This run uses the IHP SG13G2 PDK with a modified .lib file. The gates' delay, capacitance and power values were changed, so the results differ from those of the original IHP SG13G2. The other PDK files (.lef, .gds, wire RC) are unchanged.

==> src/rtl/rob_alloc_if.sv <==
// Decode/writeback/commit handshake bundle for the ROB allocator.
// master drives requests and writebacks; slave (rob_alloc) returns the grant, the commit and the occupancy.
interface rob_alloc_if #(
    parameter int ROB_DEPTH = 16
);
    localparam int ROB = $clog2(ROB_DEPTH);

    logic           flush_;
    logic           alloc_req_;
    logic           alloc_e_;
    logic [ROB-1:0] alloc_rob_id;
    logic           wb_e_;
    logic [ROB-1:0] wb_rob_id;
    logic           commit_e_;
    logic [ROB-1:0] com_rob_id;
    logic           full;
    logic           empty;
    logic [ROB:0]   count;

    modport master (
        output flush_, alloc_req_, wb_e_, wb_rob_id,
        input  alloc_e_, alloc_rob_id, commit_e_, com_rob_id, full, empty, count
    );

    modport slave (
        input  flush_, alloc_req_, wb_e_, wb_rob_id,
        output alloc_e_, alloc_rob_id, commit_e_, com_rob_id, full, empty, count
    );
endinterface

==> src/rtl/rob_alloc.sv <==
// ROB id allocator with in-order commit; define ROB_WB_BYPASS_EN to let a head writeback commit in its own cycle.
// Latency: grant and commit are combinational from registered state; writeback-to-commit 1 cycle (0 with bypass).
// Backpressure: alloc_e_ stays high while full or flushing; decode holds alloc_req_ until granted.
module rob_alloc #(
    parameter int ROB_DEPTH = 16
) (
    input  logic       clk,
    input  logic       reset,
    rob_alloc_if.slave rob
);
    localparam int           ROB   = $clog2(ROB_DEPTH);
    localparam logic [ROB:0] DEPTH = (ROB+1)'(ROB_DEPTH);

    logic [ROB-1:0]       head;
    logic [ROB-1:0]       tail;
    logic [ROB:0]         count;
    logic [ROB_DEPTH-1:0] done;
    logic [ROB_DEPTH-1:0] done_nxt;
    logic [ROB-1:0]       wb_off;
    logic                 full;
    logic                 empty;
    logic                 grant;
    logic                 commit;
    logic                 wb_vld;
    logic                 wb_hit;

    assign full   = (count == DEPTH);
    assign empty  = (count == '0);
    assign grant  = !rob.alloc_req_ && !full && rob.flush_;

    // A slot is occupied when its distance from head, modulo the wrap, is below count.
    assign wb_off = rob.wb_rob_id - head;
    assign wb_vld = !rob.wb_e_ && rob.flush_ && ({1'b0, wb_off} < count);

`ifdef ROB_WB_BYPASS_EN
    assign wb_hit = wb_vld && (rob.wb_rob_id == head);
`else
    assign wb_hit = 1'b0;
`endif

    assign commit = !empty && rob.flush_ && (done[head] || wb_hit);

    // Commit clears last so a bypassed head writeback never leaves its done bit behind.
    always_comb begin
        done_nxt = done;
        if (grant)  done_nxt[tail]          = 1'b0;
        if (wb_vld) done_nxt[rob.wb_rob_id] = 1'b1;
        if (commit) done_nxt[head]          = 1'b0;
    end

    always_ff @(posedge clk) begin
        if (reset || !rob.flush_) begin
            head  <= '0;
            tail  <= '0;
            count <= '0;
            done  <= '0;
        end else begin
            done <= done_nxt;
            if (grant)  tail <= tail + ROB'(1);
            if (commit) head <= head + ROB'(1);
            case ({grant, commit})
                2'b10:   count <= count + (ROB+1)'(1);
                2'b01:   count <= count - (ROB+1)'(1);
                default: count <= count;
            endcase
        end
    end

    assign rob.alloc_e_     = !grant;
    assign rob.alloc_rob_id = tail;
    assign rob.commit_e_    = !commit;
    assign rob.com_rob_id   = head;
    assign rob.full         = full;
    assign rob.empty        = empty;
    assign rob.count        = count;
endmodule

==> src/flat_wrapper.sv <==
// flat-port wrapper written by rule: the top's interface ports become plain ports
module rob_alloc_flat 
#(
    parameter int ROB_DEPTH = 16
)
  (clk, reset, rob_flush_, rob_alloc_req_, rob_wb_e_, rob_wb_rob_id, rob_alloc_e_, rob_alloc_rob_id, rob_commit_e_, rob_com_rob_id, rob_full, rob_empty, rob_count);
  rob_alloc_if #(.ROB_DEPTH(ROB_DEPTH)) rob_i ();
  input  logic clk;
  input  logic reset;
  input wire logic [$bits(rob_i.flush_)-1:0] rob_flush_;
  input wire logic [$bits(rob_i.alloc_req_)-1:0] rob_alloc_req_;
  input wire logic [$bits(rob_i.wb_e_)-1:0] rob_wb_e_;
  input wire logic [$bits(rob_i.wb_rob_id)-1:0] rob_wb_rob_id;
  output wire logic [$bits(rob_i.alloc_e_)-1:0] rob_alloc_e_;
  output wire logic [$bits(rob_i.alloc_rob_id)-1:0] rob_alloc_rob_id;
  output wire logic [$bits(rob_i.commit_e_)-1:0] rob_commit_e_;
  output wire logic [$bits(rob_i.com_rob_id)-1:0] rob_com_rob_id;
  output wire logic [$bits(rob_i.full)-1:0] rob_full;
  output wire logic [$bits(rob_i.empty)-1:0] rob_empty;
  output wire logic [$bits(rob_i.count)-1:0] rob_count;
  assign rob_i.flush_ = rob_flush_;
  assign rob_i.alloc_req_ = rob_alloc_req_;
  assign rob_i.wb_e_ = rob_wb_e_;
  assign rob_i.wb_rob_id = rob_wb_rob_id;
  assign rob_alloc_e_ = rob_i.alloc_e_;
  assign rob_alloc_rob_id = rob_i.alloc_rob_id;
  assign rob_commit_e_ = rob_i.commit_e_;
  assign rob_com_rob_id = rob_i.com_rob_id;
  assign rob_full = rob_i.full;
  assign rob_empty = rob_i.empty;
  assign rob_count = rob_i.count;
  rob_alloc #(.ROB_DEPTH(ROB_DEPTH)) u_core (.clk(clk), .reset(reset), .rob(rob_i));
endmodule
==> config.mk <==
export PLATFORM = ihp-sg13g2
export DESIGN_NAME = rob_alloc_flat
export DESIGN_NICKNAME = d
export VERILOG_FILES = /design/src/rtl/rob_alloc_if.sv /design/src/rtl/rob_alloc.sv /design/src/flat_wrapper.sv
export SDC_FILE = /design/constraint.sdc
export NUM_CORES = 1
export LEC_CHECK = 0
export BUFFER_PORTS_ARGS = -buffer_cell sg13g2_buf_2
export CAP_MARGIN = 20
export CELL_PAD_IN_SITES_DETAIL_PLACEMENT = 1
export CELL_PAD_IN_SITES_GLOBAL_PLACEMENT = 2
export CORE_MARGIN = 22
export CORE_UTILIZATION = 38
export DETAILED_ROUTE_END_ITERATION = 12
export HOLD_SLACK_MARGIN = 0.12
export LIB_FILES = /design/modified/sg13g2_stdcell_typ_1p20V_25C.lib
export PLACE_DENSITY_LB_ADDON = 0.1
export SLEW_MARGIN = 20
export SYNTH_ARGS = -nofsm -noshare
export SYNTH_HDL_FRONTEND = slang
export SYNTH_SLANG_ARGS = --single-unit
==> constraint.sdc <==
create_clock -name clk -period 2.5 [get_ports clk]
set_clock_uncertainty 0.15 [all_clocks]
set_input_delay 0.25 -clock clk [delete_from_list [all_inputs] [get_ports clk]]
set_output_delay 0.25 -clock clk [all_outputs]
set_load 0.05 [all_outputs]
==> ihp-sg13g2_excerpts/config.mk <==
# Some lines of ihp-sg13g2/config.mk
# The design's config.mk overrides what is set with ?=.
export DONT_USE_CELLS += \
sg13g2_lgcp_1 \
sg13g2_sighold \
sg13g2_slgcp_1 \
sg13g2_dfrbp_2
export IO_PLACER_V ?= Metal2
export IO_PLACER_H ?= Metal3
export MIN_ROUTING_LAYER    ?= Metal2
export MAX_ROUTING_LAYER    ?= Metal5
==> ihp-sg13g2_excerpts/tech.lef <==
# Some lines of ihp-sg13g2/lef/sg13g2_tech.lef
LAYER Metal1
  TYPE ROUTING ;
  DIRECTION HORIZONTAL ;
  PITCH 0.42 ;
  WIDTH 0.16 ;
END Metal1
LAYER Metal2
  TYPE ROUTING ;
  DIRECTION VERTICAL ;
  PITCH 0.48 ;
  WIDTH 0.20 ;
END Metal2
LAYER Metal3
  TYPE ROUTING ;
  DIRECTION HORIZONTAL ;
  PITCH 0.42 ;
  WIDTH 0.20 ;
END Metal3
LAYER Metal4
  TYPE ROUTING ;
  DIRECTION VERTICAL ;
  PITCH 0.48 ;
  WIDTH 0.20 ;
END Metal4
LAYER Metal5
  TYPE ROUTING ;
  DIRECTION HORIZONTAL ;
  PITCH 0.42 ;
  WIDTH 0.20 ;
END Metal5
# Some lines of ihp-sg13g2/lef/sg13g2_stdcell.lef
SITE CoreSite
  CLASS CORE ;
  SIZE 0.48 BY 3.78 ;
END CoreSite
==> ihp-sg13g2_excerpts/setRC.tcl <==
# Some lines of ihp-sg13g2/setRC.tcl
# kohm/um and pF/um, for estimates until the routed wires are extracted.
set_layer_rc -layer Metal2 -resistance 2.53519E-03 -capacitance 1.69121E-04
set_layer_rc -layer Metal3 -resistance 1.54329E-03 -capacitance 1.82832E-04
set_layer_rc -layer Metal4 -resistance 6.31424E-04 -capacitance 1.66454E-04
set_layer_rc -layer Metal5 -resistance 6.84051E-04 -capacitance 8.57431E-05
set_wire_rc -signal -resistance 2.07259E-03 -capacitance 1.73072E-04
set_wire_rc -clock -resistance 2.48603E-03 -capacitance 1.44812E-04
==> ihp-sg13g2_excerpts/modified/cells.lib <==
/* modified .lib: these are not the original PDK's values */
/* Excerpt of the modified library that the flow read. It holds, for a selection of cell families,
   the type with the most instances after synthesis (run 1). It also covers part of the worst setup
   path after synthesis (run 1). Some of that path's arcs have their delay table, with only the
   index points near the path's slews and loads. Where several tables fit an arc's edges, the
   slowest sets its delay; tables that set no delay on this path are left out. The other tables are
   samples, cut to their first index points. Everything else is left out. */
/* /design/modified/sg13g2_stdcell_typ_1p20V_25C.lib (modified) */
library (sg13g2_stdcell_typ_1p20V_25C) {
  delay_model : table_lookup;
  capacitive_load_unit (1,pf);
  leakage_power_unit : "1pW";
  time_unit : "1ns";
  voltage_unit : "1V";
  input_threshold_pct_fall : 50;
  input_threshold_pct_rise : 50;
  nom_voltage : 1.2;
  output_threshold_pct_fall : 50;
  output_threshold_pct_rise : 50;
  slew_lower_threshold_pct_fall : 20;
  slew_lower_threshold_pct_rise : 20;
  slew_upper_threshold_pct_fall : 80;
  slew_upper_threshold_pct_rise : 80;
  power_lut_template (POWER_7x7ds1) {
    variable_1 : input_transition_time;
    variable_2 : total_output_net_capacitance;
  }
  lu_table_template (TIMING_DELAY_7x7ds1) {
    variable_1 : input_net_transition;
    variable_2 : total_output_net_capacitance;
  }
  power_lut_template (passive_POWER_7x1ds1) {
    variable_1 : input_transition_time;
  }
  cell (sg13g2_a21o_1) {
    area : 12.7008;
    pin (X) {
      direction : "output";
      function : "((A1*A2)+B1)";
      timing () {
        related_pin : "B1";
        timing_sense : positive_unate;
        timing_type : combinational;
        when : "(A1 * !A2)";
        cell_fall (TIMING_DELAY_7x7ds1) {
          index_1 ("0.0966, 0.174");
          index_2 ("0.001, 0.0234");
          values ( \
            "0.234071, 0.358192", \
            "0.279162, 0.406184" \
          );
        }
      }
    }
    pin (A1) {
      direction : "input";
      capacitance : 0.00236429;
    }
    pin (A2) {
      direction : "input";
      capacitance : 0.00244239;
    }
    pin (B1) {
      direction : "input";
      capacitance : 0.00228952;
    }
  }
  cell (sg13g2_a21oi_1) {
    area : 9.072;
    cell_leakage_power : 201.48;
    pin (Y) {
      direction : "output";
      function : "!((A1*A2)+B1)";
      timing () {
        related_pin : "B1";
        timing_sense : negative_unate;
        timing_type : combinational;
        when : "(A1 * !A2)";
        cell_fall (TIMING_DELAY_7x7ds1) {
          index_1 ("0.0186, 0.0966, 0.174");
          index_2 ("0.001, 0.0234");
          values ( \
            "0.0425187, 0.142014", \
            "0.0841326, 0.230199", \
            "0.106277, 0.296086" \
          );
        }
      }
      internal_power () {
        related_pin : "B1";
        rise_power (POWER_7x7ds1) {
          index_1 ("0.0186, 0.0966");
          index_2 ("0.001, 0.0234");
          values ( \
            "0.00171973, 0.00206285", \
            "0.00167415, 0.00187201" \
          );
        }
      }
    }
    pin (A1) {
      direction : "input";
      capacitance : 0.00262211;
    }
    pin (A2) {
      direction : "input";
      capacitance : 0.00265306;
    }
    pin (B1) {
      direction : "input";
      capacitance : 0.00250411;
    }
  }
  cell (sg13g2_and2_1) {
    area : 9.072;
    cell_leakage_power : 233.937;
    pin (X) {
      direction : "output";
      function : "(A*B)";
      timing () {
        related_pin : "A";
        timing_sense : positive_unate;
        timing_type : combinational;
        cell_rise (TIMING_DELAY_7x7ds1) {
          index_1 ("0.0186, 0.0966, 0.174");
          index_2 ("0.001, 0.0234, 0.039");
          values ( \
            "0.0901646, 0.183712, 0.243148", \
            "0.133943, 0.228813, 0.288146", \
            "0.162671, 0.258665, 0.318305" \
          );
        }
      }
    }
    pin (A) {
      direction : "input";
      capacitance : 0.00256799;
    }
    pin (B) {
      direction : "input";
      capacitance : 0.00256148;
    }
  }
  cell (sg13g2_buf_1) {
    area : 7.2576;
    cell_leakage_power : 188.642;
    pin (X) {
      direction : "output";
      function : "A";
      timing () {
        related_pin : "A";
        timing_sense : positive_unate;
        timing_type : combinational;
        cell_rise (TIMING_DELAY_7x7ds1) {
          index_1 ("0.0186, 0.0966");
          index_2 ("0.001, 0.0234, 0.039");
          values ( \
            "0.0516889, 0.119928, 0.165247", \
            "0.0862933, 0.155197, 0.20059" \
          );
        }
      }
    }
    pin (A) {
      direction : "input";
      capacitance : 0.00210495;
    }
  }
  cell (sg13g2_dfrbpq_1) {
    area : 48.9888;
    cell_leakage_power : 653.46;
    pin (Q) {
      direction : "output";
      function : "IQ";
      timing () {
        related_pin : "CLK";
        timing_sense : non_unate;
        timing_type : rising_edge;
        cell_rise (TIMING_DELAY_7x7ds1) {
          index_1 ("0.0186, 0.0966, 0.174");
          index_2 ("0.0648, 0.108");
          values ( \
            "0.518583, 0.702677", \
            "0.576955, 0.761171", \
            "0.616265, 0.800424" \
          );
        }
      }
    }
    pin (CLK) {
      direction : "input";
      capacitance : 0.00246502;
      internal_power () {
        rise_power (passive_POWER_7x1ds1) {
          index_1 ("0.0186, 0.0966, 0.174");
          values ( \
            "0.00938978, 0.00906142, 0.00908386" \
          );
        }
      }
    }
    pin (D) {
      direction : "input";
      capacitance : 0.00126346;
    }
    pin (RESET_B) {
      direction : "input";
      capacitance : 0.00452713;
    }
    ff (IQ,IQN) {
      clear : "RESET_B'";
      clocked_on : "CLK";
      next_state : "D";
    }
  }
  cell (sg13g2_inv_1) {
    area : 5.4432;
    cell_leakage_power : 100.175;
    pin (Y) {
      direction : "output";
      function : "!(A)";
    }
    pin (A) {
      direction : "input";
      capacitance : 0.00321154;
    }
  }
  cell (sg13g2_inv_2) {
    area : 7.2576;
    pin (Y) {
      direction : "output";
      function : "!(A)";
      timing () {
        related_pin : "A";
        timing_sense : negative_unate;
        timing_type : combinational;
        cell_fall (TIMING_DELAY_7x7ds1) {
          index_1 ("0.174, 0.3294");
          index_2 ("0.0468, 0.078");
          values ( \
            "0.179916, 0.232778", \
            "0.240232, 0.308225" \
          );
        }
      }
    }
    pin (A) {
      direction : "input";
      capacitance : 0.00635587;
    }
  }
  cell (sg13g2_mux2_1) {
    area : 18.144;
    cell_leakage_power : 598.604;
    pin (X) {
      direction : "output";
      function : "(!S*A0)+(S*A1)";
      timing () {
        related_pin : "A0";
        timing_sense : positive_unate;
        timing_type : combinational;
        cell_rise (TIMING_DELAY_7x7ds1) {
          index_1 ("0.0186, 0.0966");
          index_2 ("0.001, 0.0234");
          values ( \
            "0.0972031, 0.184091", \
            "0.140898, 0.228195" \
          );
        }
      }
    }
    pin (A0) {
      direction : "input";
      capacitance : 0.00344788;
    }
    pin (A1) {
      direction : "input";
      capacitance : 0.00357692;
    }
    pin (S) {
      direction : "input";
      capacitance : 0.00626238;
    }
  }
  cell (sg13g2_nand2_1) {
    area : 7.2576;
    cell_leakage_power : 155.992;
    pin (Y) {
      direction : "output";
      function : "!(A*B)";
    }
    pin (A) {
      direction : "input";
      capacitance : 0.00294365;
    }
    pin (B) {
      direction : "input";
      capacitance : 0.00303768;
    }
  }
  cell (sg13g2_nand3_1) {
    area : 9.072;
    pin (Y) {
      direction : "output";
      function : "!(A*B*C)";
      timing () {
        related_pin : "C";
        timing_sense : negative_unate;
        timing_type : combinational;
        cell_fall (TIMING_DELAY_7x7ds1) {
          index_1 ("0.174, 0.3294");
          index_2 ("0.001, 0.0234");
          values ( \
            "0.17081, 0.427813", \
            "0.210756, 0.505184" \
          );
        }
      }
    }
    pin (A) {
      direction : "input";
      capacitance : 0.00293737;
    }
    pin (B) {
      direction : "input";
      capacitance : 0.00306968;
    }
    pin (C) {
      direction : "input";
      capacitance : 0.00303875;
    }
  }
  cell (sg13g2_nor2_1) {
    area : 7.2576;
    cell_leakage_power : 124.385;
    pin (Y) {
      direction : "output";
      function : "!(A+B)";
    }
    pin (A) {
      direction : "input";
      capacitance : 0.00282783;
    }
    pin (B) {
      direction : "input";
      capacitance : 0.00271473;
    }
  }
  cell (sg13g2_nor4_1) {
    area : 10.8864;
    pin (Y) {
      direction : "output";
      function : "!(A+B+C+D)";
      timing () {
        related_pin : "A";
        timing_sense : negative_unate;
        timing_type : combinational;
        cell_fall (TIMING_DELAY_7x7ds1) {
          index_1 ("0.3294, 0.6408, 1.263");
          index_2 ("0.001, 0.0234, 0.039");
          values ( \
            "0.160104, 0.316238, 0.389941", \
            "0.216682, 0.434161, 0.534273", \
            "0.288727, 0.600351, 0.741199" \
          );
        }
      }
    }
    pin (A) {
      direction : "input";
      capacitance : 0.00277768;
    }
    pin (B) {
      direction : "input";
      capacitance : 0.00279279;
    }
    pin (C) {
      direction : "input";
      capacitance : 0.00276427;
    }
    pin (D) {
      direction : "input";
      capacitance : 0.00263431;
    }
  }
  cell (sg13g2_o21ai_1) {
    area : 9.072;
    cell_leakage_power : 221.62;
    pin (Y) {
      direction : "output";
      function : "!((A1+A2)*B1)";
      timing () {
        related_pin : "A1";
        timing_sense : negative_unate;
        timing_type : combinational;
        cell_rise (TIMING_DELAY_7x7ds1) {
          index_1 ("0.0186, 0.0966, 0.174");
          index_2 ("0.001, 0.0234, 0.039");
          values ( \
            "0.0761993, 0.254935, 0.377322", \
            "0.108697, 0.291876, 0.414586", \
            "0.129828, 0.323492, 0.446651" \
          );
        }
      }
    }
    pin (A1) {
      direction : "input";
      capacitance : 0.00374242;
    }
    pin (A2) {
      direction : "input";
      capacitance : 0.00370807;
    }
    pin (B1) {
      direction : "input";
      capacitance : 0.00356269;
    }
  }
  cell (sg13g2_or2_1) {
    area : 9.072;
    cell_leakage_power : 157.406;
    pin (X) {
      direction : "output";
      function : "(A+B)";
      timing () {
        related_pin : "A";
        timing_sense : positive_unate;
        timing_type : combinational;
        cell_rise (TIMING_DELAY_7x7ds1) {
          index_1 ("0.0186, 0.0966, 0.174");
          index_2 ("0.001, 0.0234");
          values ( \
            "0.104278, 0.226331", \
            "0.173031, 0.296052", \
            "0.217369, 0.341998" \
          );
        }
      }
    }
    pin (A) {
      direction : "input";
      capacitance : 0.00227125;
    }
    pin (B) {
      direction : "input";
      capacitance : 0.00211335;
    }
  }
  cell (sg13g2_tiehi) {
    area : 7.2576;
    cell_leakage_power : 92.9058;
    pin (L_HI) {
      direction : "output";
      function : "1";
    }
  }
  cell (sg13g2_xnor2_1) {
    area : 14.5152;
    cell_leakage_power : 356.424;
    pin (Y) {
      direction : "output";
      function : "!(A^B)";
      timing () {
        related_pin : "A";
        timing_sense : non_unate;
        timing_type : combinational;
        cell_rise (TIMING_DELAY_7x7ds1) {
          index_1 ("0.0186, 0.0966");
          index_2 ("0.001, 0.0234");
          values ( \
            "0.0538521, 0.184551", \
            "0.0811184, 0.216397" \
          );
        }
      }
      internal_power () {
        related_pin : "B";
        rise_power (POWER_7x7ds1) {
          index_1 ("0.0186, 0.0966, 0.174");
          index_2 ("0.001, 0.0234, 0.039");
          values ( \
            "0.00548872, 0.0054659, 0.00534138", \
            "0.00525605, 0.00536483, 0.0053384", \
            "0.0052599, 0.00537445, 0.00533651" \
          );
        }
      }
    }
    pin (A) {
      direction : "input";
      capacitance : 0.00455365;
    }
    pin (B) {
      direction : "input";
      capacitance : 0.00412153;
    }
  }
}
Results with the modified .lib:
Use of the excerpt's cells after synthesis (run 1)
Instances and area: dfrbpq_1 (count 29, area 1420.7 sq um); a21oi_1 (count 28, area 254.0 sq um); nor2_1 (count 25, area 181.4 sq um); nand2_1 (count 23, area 166.9 sq um); a21o_1 (count 18, area 228.6 sq um); xnor2_1 (count 15, area 217.7 sq um); nand3_1 (count 15, area 136.1 sq um); o21ai_1 (count 11, area 99.8 sq um); or2_1 (count 9, area 81.6 sq um); mux2_1 (count 8, area 145.2 sq um); buf_1 (count 8, area 58.1 sq um); and2_1 (count 5, area 45.4 sq um); inv_1 (count 5, area 27.2 sq um); inv_2 (count 2, area 14.5 sq um); nor4_1 (count 1, area 10.9 sq um); tiehi (count 1, area 7.3 sq um); other types (14) (count 69, area 811.0 sq um); all cells (count 272, area 3906.4 sq um).

Cell delays on the worst setup path before layout (run 1)
OpenSTA, ideal clock, no wires.

Kind: reg-to-reg. Launch clock arrival: 0.0000 ns.

Arcs: dfrbpq_1 (pins CLK to Q, edge in and out rise to rise, input transition 0.0000 ns, fanout 9, load 0.0712 pF, cell delay 0.5318 ns); nor4_1 (pins A to Y, edge in and out rise to fall, input transition 0.4537 ns, fanout 2, load 0.0077 pF, cell delay 0.2368 ns); a21oi_2 (pins A2 to Y, edge in and out fall to rise, input transition 0.1690 ns, fanout 8, load 0.0268 pF, cell delay 0.3412 ns); inv_2 (pins A to Y, edge in and out rise to fall, input transition 0.3088 ns, fanout 5, load 0.0640 pF, cell delay 0.2686 ns); nor3_1 (pins C to Y, edge in and out fall to rise, input transition 0.1951 ns, fanout 4, load 0.0112 pF, cell delay 0.2805 ns); nand3_1 (pins C to Y, edge in and out rise to fall, input transition 0.2872 ns, fanout 1, load 0.0029 pF, cell delay 0.2242 ns); nand3_1 (pins C to Y, edge in and out fall to rise, input transition 0.1817 ns, fanout 1, load 0.0026 pF, cell delay 0.1492 ns); a21oi_1 (pins B1 to Y, edge in and out rise to fall, input transition 0.1052 ns, fanout 1, load 0.0022 pF, cell delay 0.0949 ns); a21o_1 (pins B1 to X, edge in and out fall to fall, input transition 0.1148 ns, fanout 1, load 0.0013 pF, cell delay 0.2462 ns).

Data arrival time: 2.3734 ns. Required time: 2.1541 ns. Path slack: -0.2193 ns.

Results with the modified .lib:
==> results of run 1 <==
sequential cells by signal (all words and copies together) (netlist names):
register	flops
u_core.rob.alloc_rob_id	4
u_core.done	16
u_core.rob.count	5
u_core.rob.com_rob_id	4
placed cells by master (no fill, tap or decap), types with 6 or more instances in the layout:
cell type,n
buf_4,12
nor2_1,23
mux2_1,8
o21ai_1,11
a221oi_1,13
buf_2,34
a21oi_1,22
a21oi_2,8
nand3_1,15
nor2b_1,10
dfrbpq_2,7
xnor2_1,15
nand2_1,23
buf_1,50
nor3_1,6
tiehi,29
nand2b_1,13
a21o_1,18
nor3_2,6
or2_1,9
dfrbpq_1,22
worst max-delay path, cell delays in order, from the launching register on:
cell and delay, ns:
dfrbpq_2 0.29, or4_1 0.44, o21ai_1 0.13, buf_2 0.12, nor3_2 0.05, a22oi_1 0.23, buf_2 0.18, nor2_2 0.08
a221oi_1 0.38, a21o_1 0.28
cells by family after synthesis:
| logic type | synth area share [%] |
|---|---|
| AND/OR/NAND/NOR | 27.2 |
| AO/OA/AOI/OAI | 20.8 |
| flip-flops | 36.4 |
| buffers and inverters | 6.18 |
| XOR/XNOR | 5.57 |
| multiplexers | 3.72 |
| other | 0.186 |
how the worst max path moves through the flow:
stage	slack, ns	start	to	cells after the start
final	-0.02	u_core.rob.count[0]$_SDFFE_PP0P_	u_core.done[1]$_SDFF_PP0_	9
after global routing	-0.15	u_core.rob.com_rob_id[2]$_SDFFE_PP0P_	u_core.done[0]$_SDFF_PP0_	10
after CTS	-0.06	u_core.rob.count[3]$_SDFFE_PP0P_	u_core.done[1]$_SDFF_PP0_	8
after detailed placement	-0.05	u_core.rob.count[0]$_SDFFE_PP0P_	u_core.done[0]$_SDFF_PP0_	9
after global placement	0.01	u_core.rob.count[0]$_SDFFE_PP0P_	u_core.done[8]$_SDFF_PP0_	9
after floorplan	0.04	u_core.rob.count[0]$_SDFFE_PP0P_	u_core.done[1]$_SDFF_PP0_	9
where the power goes:
| part | total (mW) | switching, mW | internal (mW) |
|---|---|---|---|
| Combinational | 0.0572 | 0.0407 | 0.0164 |
| Clock | 0.283 | 0.126 | 0.157 |
| Sequential | 0.536 | 0.000910 | 0.535 |
| Total | 0.876 | 0.168 | 0.708 |
final cells by class:
type,count,share of cell area (%)
multi-input cells,217,46.4
repair buffers,85,15.7
tie cells,29,4.25
clock buffers,16,3.77
flip-flops and latches,29,28.9
inverters,7,0.916
routing by layer:
layer,part of all wire (%),wire length (um),track usage [%],vias to the layer above
Metal5,0,0,0,-
Metal4,3.3,331,0.589,0
Metal3,43,4420,10.6,39
Metal2,53,5410,16.1,1007
Metal1,-,-,-,1159
timing repair:
| item | 4_1_cts | 5_1_grt |
|---|---|---|
| gates resized for setup | 3 | 23 |
| setup endpoints to repair | 11 | 23 |
| endpoints found under the hold margin | 0 | 0 |
| setup buffers | 7 | 17 |
| pin swaps | 2 | 12 |
==> metrics.txt, run 1 <==
share of post-route cells with drive strength above 1 20.1%; R2R setup slack -0.02 ns; Placed Instances 348; post-synth top area cell dfrbpq_1; Max Root-Sink Buffers 2; antenna violations before repair 0; Worst Path Required 2.39 ns; Rel. slew slack 75.4%; Ant. Diodes 0; total track usage 6.62%; total power draw 0.876 mW; RSZ-0062 raised after global routing true; tap cell count 0; final setup vio count 1; # rows 26; largest net degree at the start of global routing 9; initial core utilization 39.2%; first-pass GRT wire length 15.5 mm; post-synth top area share 36.4%; Peak VDD IR 1.51 mV; Synth cell types 30; worst setup path class register to register; arrival time at the worst endpoint 2.41 ns; FF+latch area 1430 um^2; Setup crit end kind register; most common cell in the netlist dfrbpq_1; DRT Pass-1 Iters 4; vias in the first global route 2361; FILL cells 746; Horiz. Die Dim 145 um; minimum clock period 2.52 ns; Layout Nets 387; r2r startpoint u_core.rob.count[0]$_SDFFE_PP0P_; Place WS -0.0481 ns; main flop type after synthesis dfrbpq_1; port bufs 25; hold buffers post-CTS 0; fin area 4950 um^2; fin util 49.7%; Num CTS Buffers 9; DPL Wire Length 7.71 mm; DRT Wirelength 10.2 mm; gpl congestion 0.484; Hold Fails Final Rpt 0; Worst-path clk slew 0.04 ns; R2R cell count 9; max-slew violation count 0; max-cap violations 0; synth top area cells dfrbpq_1 (36%), a21oi_1 (6.5%), a21o_1 (5.9%), xnor2_1 (5.6%), a221oi_1 (4.8%); FF-to-FF End u_core.done[1]$_SDFF_PP0_; slew of the pin with the lowest slew margin 0.617 ns; PwrDens 177 nW/um^2; crit start category register; Die Y 145 um; dpl cell area 4480 um^2; # DRC 0; fmax 396 MHz; number of synthesis warnings 1; worst-path fanout max 4; vias post-DR 2205; CTS tree done; Post-Synthesis Cells 272; Pleak 472 nW; hold_ws 0.373 ns; mapped cell area 3910 um^2; Hold WC Path Type register to register; setup TNS -0.0234 ns; Worst Hold Depth 2; total area of multi-input combinational cells 2300 um^2; sequential share of the synthesized area 36.4%; most instantiated cells after synthesis dfrbpq_1 (29), a21oi_1 (28), nor2_1 (25), nand2_1 (23), a21o_1 (18); Core ar. 9950 um^2; Final Non-Filler Cells 383; Hold Crit Endpoint u_core.rob.alloc_rob_id[0]$_SDFFE_PP0P_; fin crit share 101%; area grow syn2layout 26.8%; root buf cell buf_4; Routed WL per cell 26.5 um; total clock sinks 29; Die Area 21100 um^2; post-DR vias/cell 5.76; first-iteration detailed-routing DRC count 80; Clk Latency, worst-skew pair 0.24 ns; max-fanout violation count 0; Hold Crit Start u_core.rob.alloc_rob_id[0]$_SDFFE_PP0P_; Yosys reg bits 29; Antenna Nets Post-Route 0; I/O pin cnt 26; grt ovf 0; outcome finished with violations; Mean Syn Cell Area 14.4 um^2; failing checks setup timing; Final WS setup -0.0234 ns; H-tree lvl count 3
Power figures use the tool's default switching activity.
==> run 2: changes to the inputs <==
- SETUP_SLACK_MARGIN: not set -> 0.1
Results with the modified .lib:
==> metrics.txt, run 2 (synthesis gave the netlist of run 1 again) <==
most frequent cells in the layout buf_1 (40), buf_2 (38), tiehi (29), nor2_1 (24), nand2_1 (23); antenna violations before repair 0; Routed WL per cell 26.6 um; vias post-DR 2212; Die Area 21100 um^2; area grow syn2layout 29.8%; first-iteration detailed-routing DRC count 116; Metal3 Routed Length 4.29 mm; Placed Instances 346; Largest register FFs 16; max-cap violations 0; Horiz. Die Dim 145 um; initial core utilization 39.2%; Routed Metal2 length 5.58 mm; Setup crit end kind register; tap cell count 0; Pleak 472 nW; DRT Pass-1 Iters 4; peak per-stage delay on the critical path 0.34 ns; Hold WC Path Type input pin to register; vias in the first global route 2348; worst setup path class register to register; Largest regs u_core.done: 16 flops, u_core.rob.count: 5 flops; # DRC 0; grt ovf 0; Core ar. 9950 um^2; # rows 26; Die Y 145 um; Ant. Diodes 0; slowest CP cell a21o_1; fin crit share 98.4%; Rel. slew slack 80.5%; root buf cell buf_4; total track usage 6.56%; minimum clock period 2.46 ns; share of post-route cells with drive strength above 1 23.8%; Final Non-Filler Cells 383; RSZ-0062 raised after global routing true; Num CTS Buffers 9; gpl congestion 0.479; Peak VDD IR 2.06 mV; max-slew violation count 0; WL Metal4 304 um; crit start category register; I/O pin cnt 26; largest net degree at the start of global routing 9; fmax 407 MHz; Most flops, register u_core.done; slew of the pin with the lowest slew margin 0.490 ns; max-fanout violation count 0; outcome finished clean; fin util 50.9%; Worst-path clk slew 0.04 ns; Layout Nets 387; H-tree lvl count 3; dpl cell area 4490 um^2; worst-path fanout max 7; crit-path cells buf_8 > buf_2 > nand2b_1 > o21ai_1 > a221oi_1 > a22oi_1 > buf_2 > nor3_2 > buf_8 > a221oi_1 > a21o_1; top sig layer Metal4; fin area 5070 um^2; DPL Wire Length 7.69 mm; total clock sinks 29; port bufs 25; CTS tree done; most common cell after layout, fill and taps aside buf_1; Worst Path Required 2.38 ns; PwrDens 174 nW/um^2; Hold Fails Final Rpt 0; Antenna Nets Post-Route 0; Max Root-Sink Buffers 2; arrival time at the worst endpoint 2.34 ns; post-DR vias/cell 5.78; DRT Wirelength 10.2 mm; Clk Latency, worst-skew pair 0.23 ns; hold buffers post-CTS 0; first-pass GRT wire length 15.4 mm; final setup vio count 0
==> run 2: critical path: cells and delay by family (launching register included) <==
kind	cells	cell delay (ns)
flops	1	0.32
simple gates	2	0.22
compound gates	5	1.09
buf+inv	4	0.48
==> run 2: area by class of cell <==
class / count / area, um^2
clock buffer: 16 / 187
timing repair buffer: 85 / 873
multi-input combinational: 217 / 2320
fill: 736 / 4880
inverter: 7 / 45.4
sequential: 29 / 1430
tie: 29 / 210
==> run 2: path summary, 6_finish.rpt <==
kind                            slack (ns)                                 endpoint                               startpoint  depth (start not counted)
worst max-delay path                  0.04                u_core.done[8]$_SDFF_PP0_    u_core.rob.com_rob_id[2]$_SDFFE_PP0P_                         11
worst min register to register        0.38  u_core.rob.alloc_rob_id[0]$_SDFFE_PP0P_  u_core.rob.alloc_rob_id[0]$_SDFFE_PP0P_                          2
worst max register to register        0.04                u_core.done[8]$_SDFF_PP0_    u_core.rob.com_rob_id[2]$_SDFFE_PP0P_                         11
worst min-delay path                  0.26         u_core.rob.count[3]$_SDFFE_PP0P_                               rob_flush_                          3
==> run 2: layer usage <==
layer,track usage [%],vias to the layer above
Metal5,0,-
Metal4,0,0
Metal3,10.2,38
Metal2,16.8,1016
Metal1,-,1158
==> run 2: per-stage QoR <==
stage / total power, mW / TNS, ns / hold WS, ns / setup WS (ns)
2_1_floorplan: 0.576 / 0 / 0.371 / 0.0566
3_3_place_gp: 0.595 / -1.47 / 0.354 / -0.181
3_5_place_dp: 0.595 / -1.05 / 0.359 / -0.134
4_1_cts: 0.888 / 0 / 0.265 / 0.0705
5_1_grt: 0.919 / -1.78 / 0.309 / -0.161
6_report: 0.882 / 0 / 0.263 / 0.0409
==> run 2: repair_timing <==
| item | CTS | global route |
|---|---|---|
| resized for setup | 8 | 28 |
| pin swaps | 9 | 9 |
| setup endpoints to repair | 24 | 23 |
| setup buffers | 17 | 4 |
==> run 2: where the power goes <==
| part | internal [mW] | switching, mW | total (mW) |
|---|---|---|---|
| combinational | 0.0169 | 0.0384 | 0.0554 |
| clock | 0.157 | 0.134 | 0.291 |
| sequential | 0.534 | 0.00129 | 0.536 |
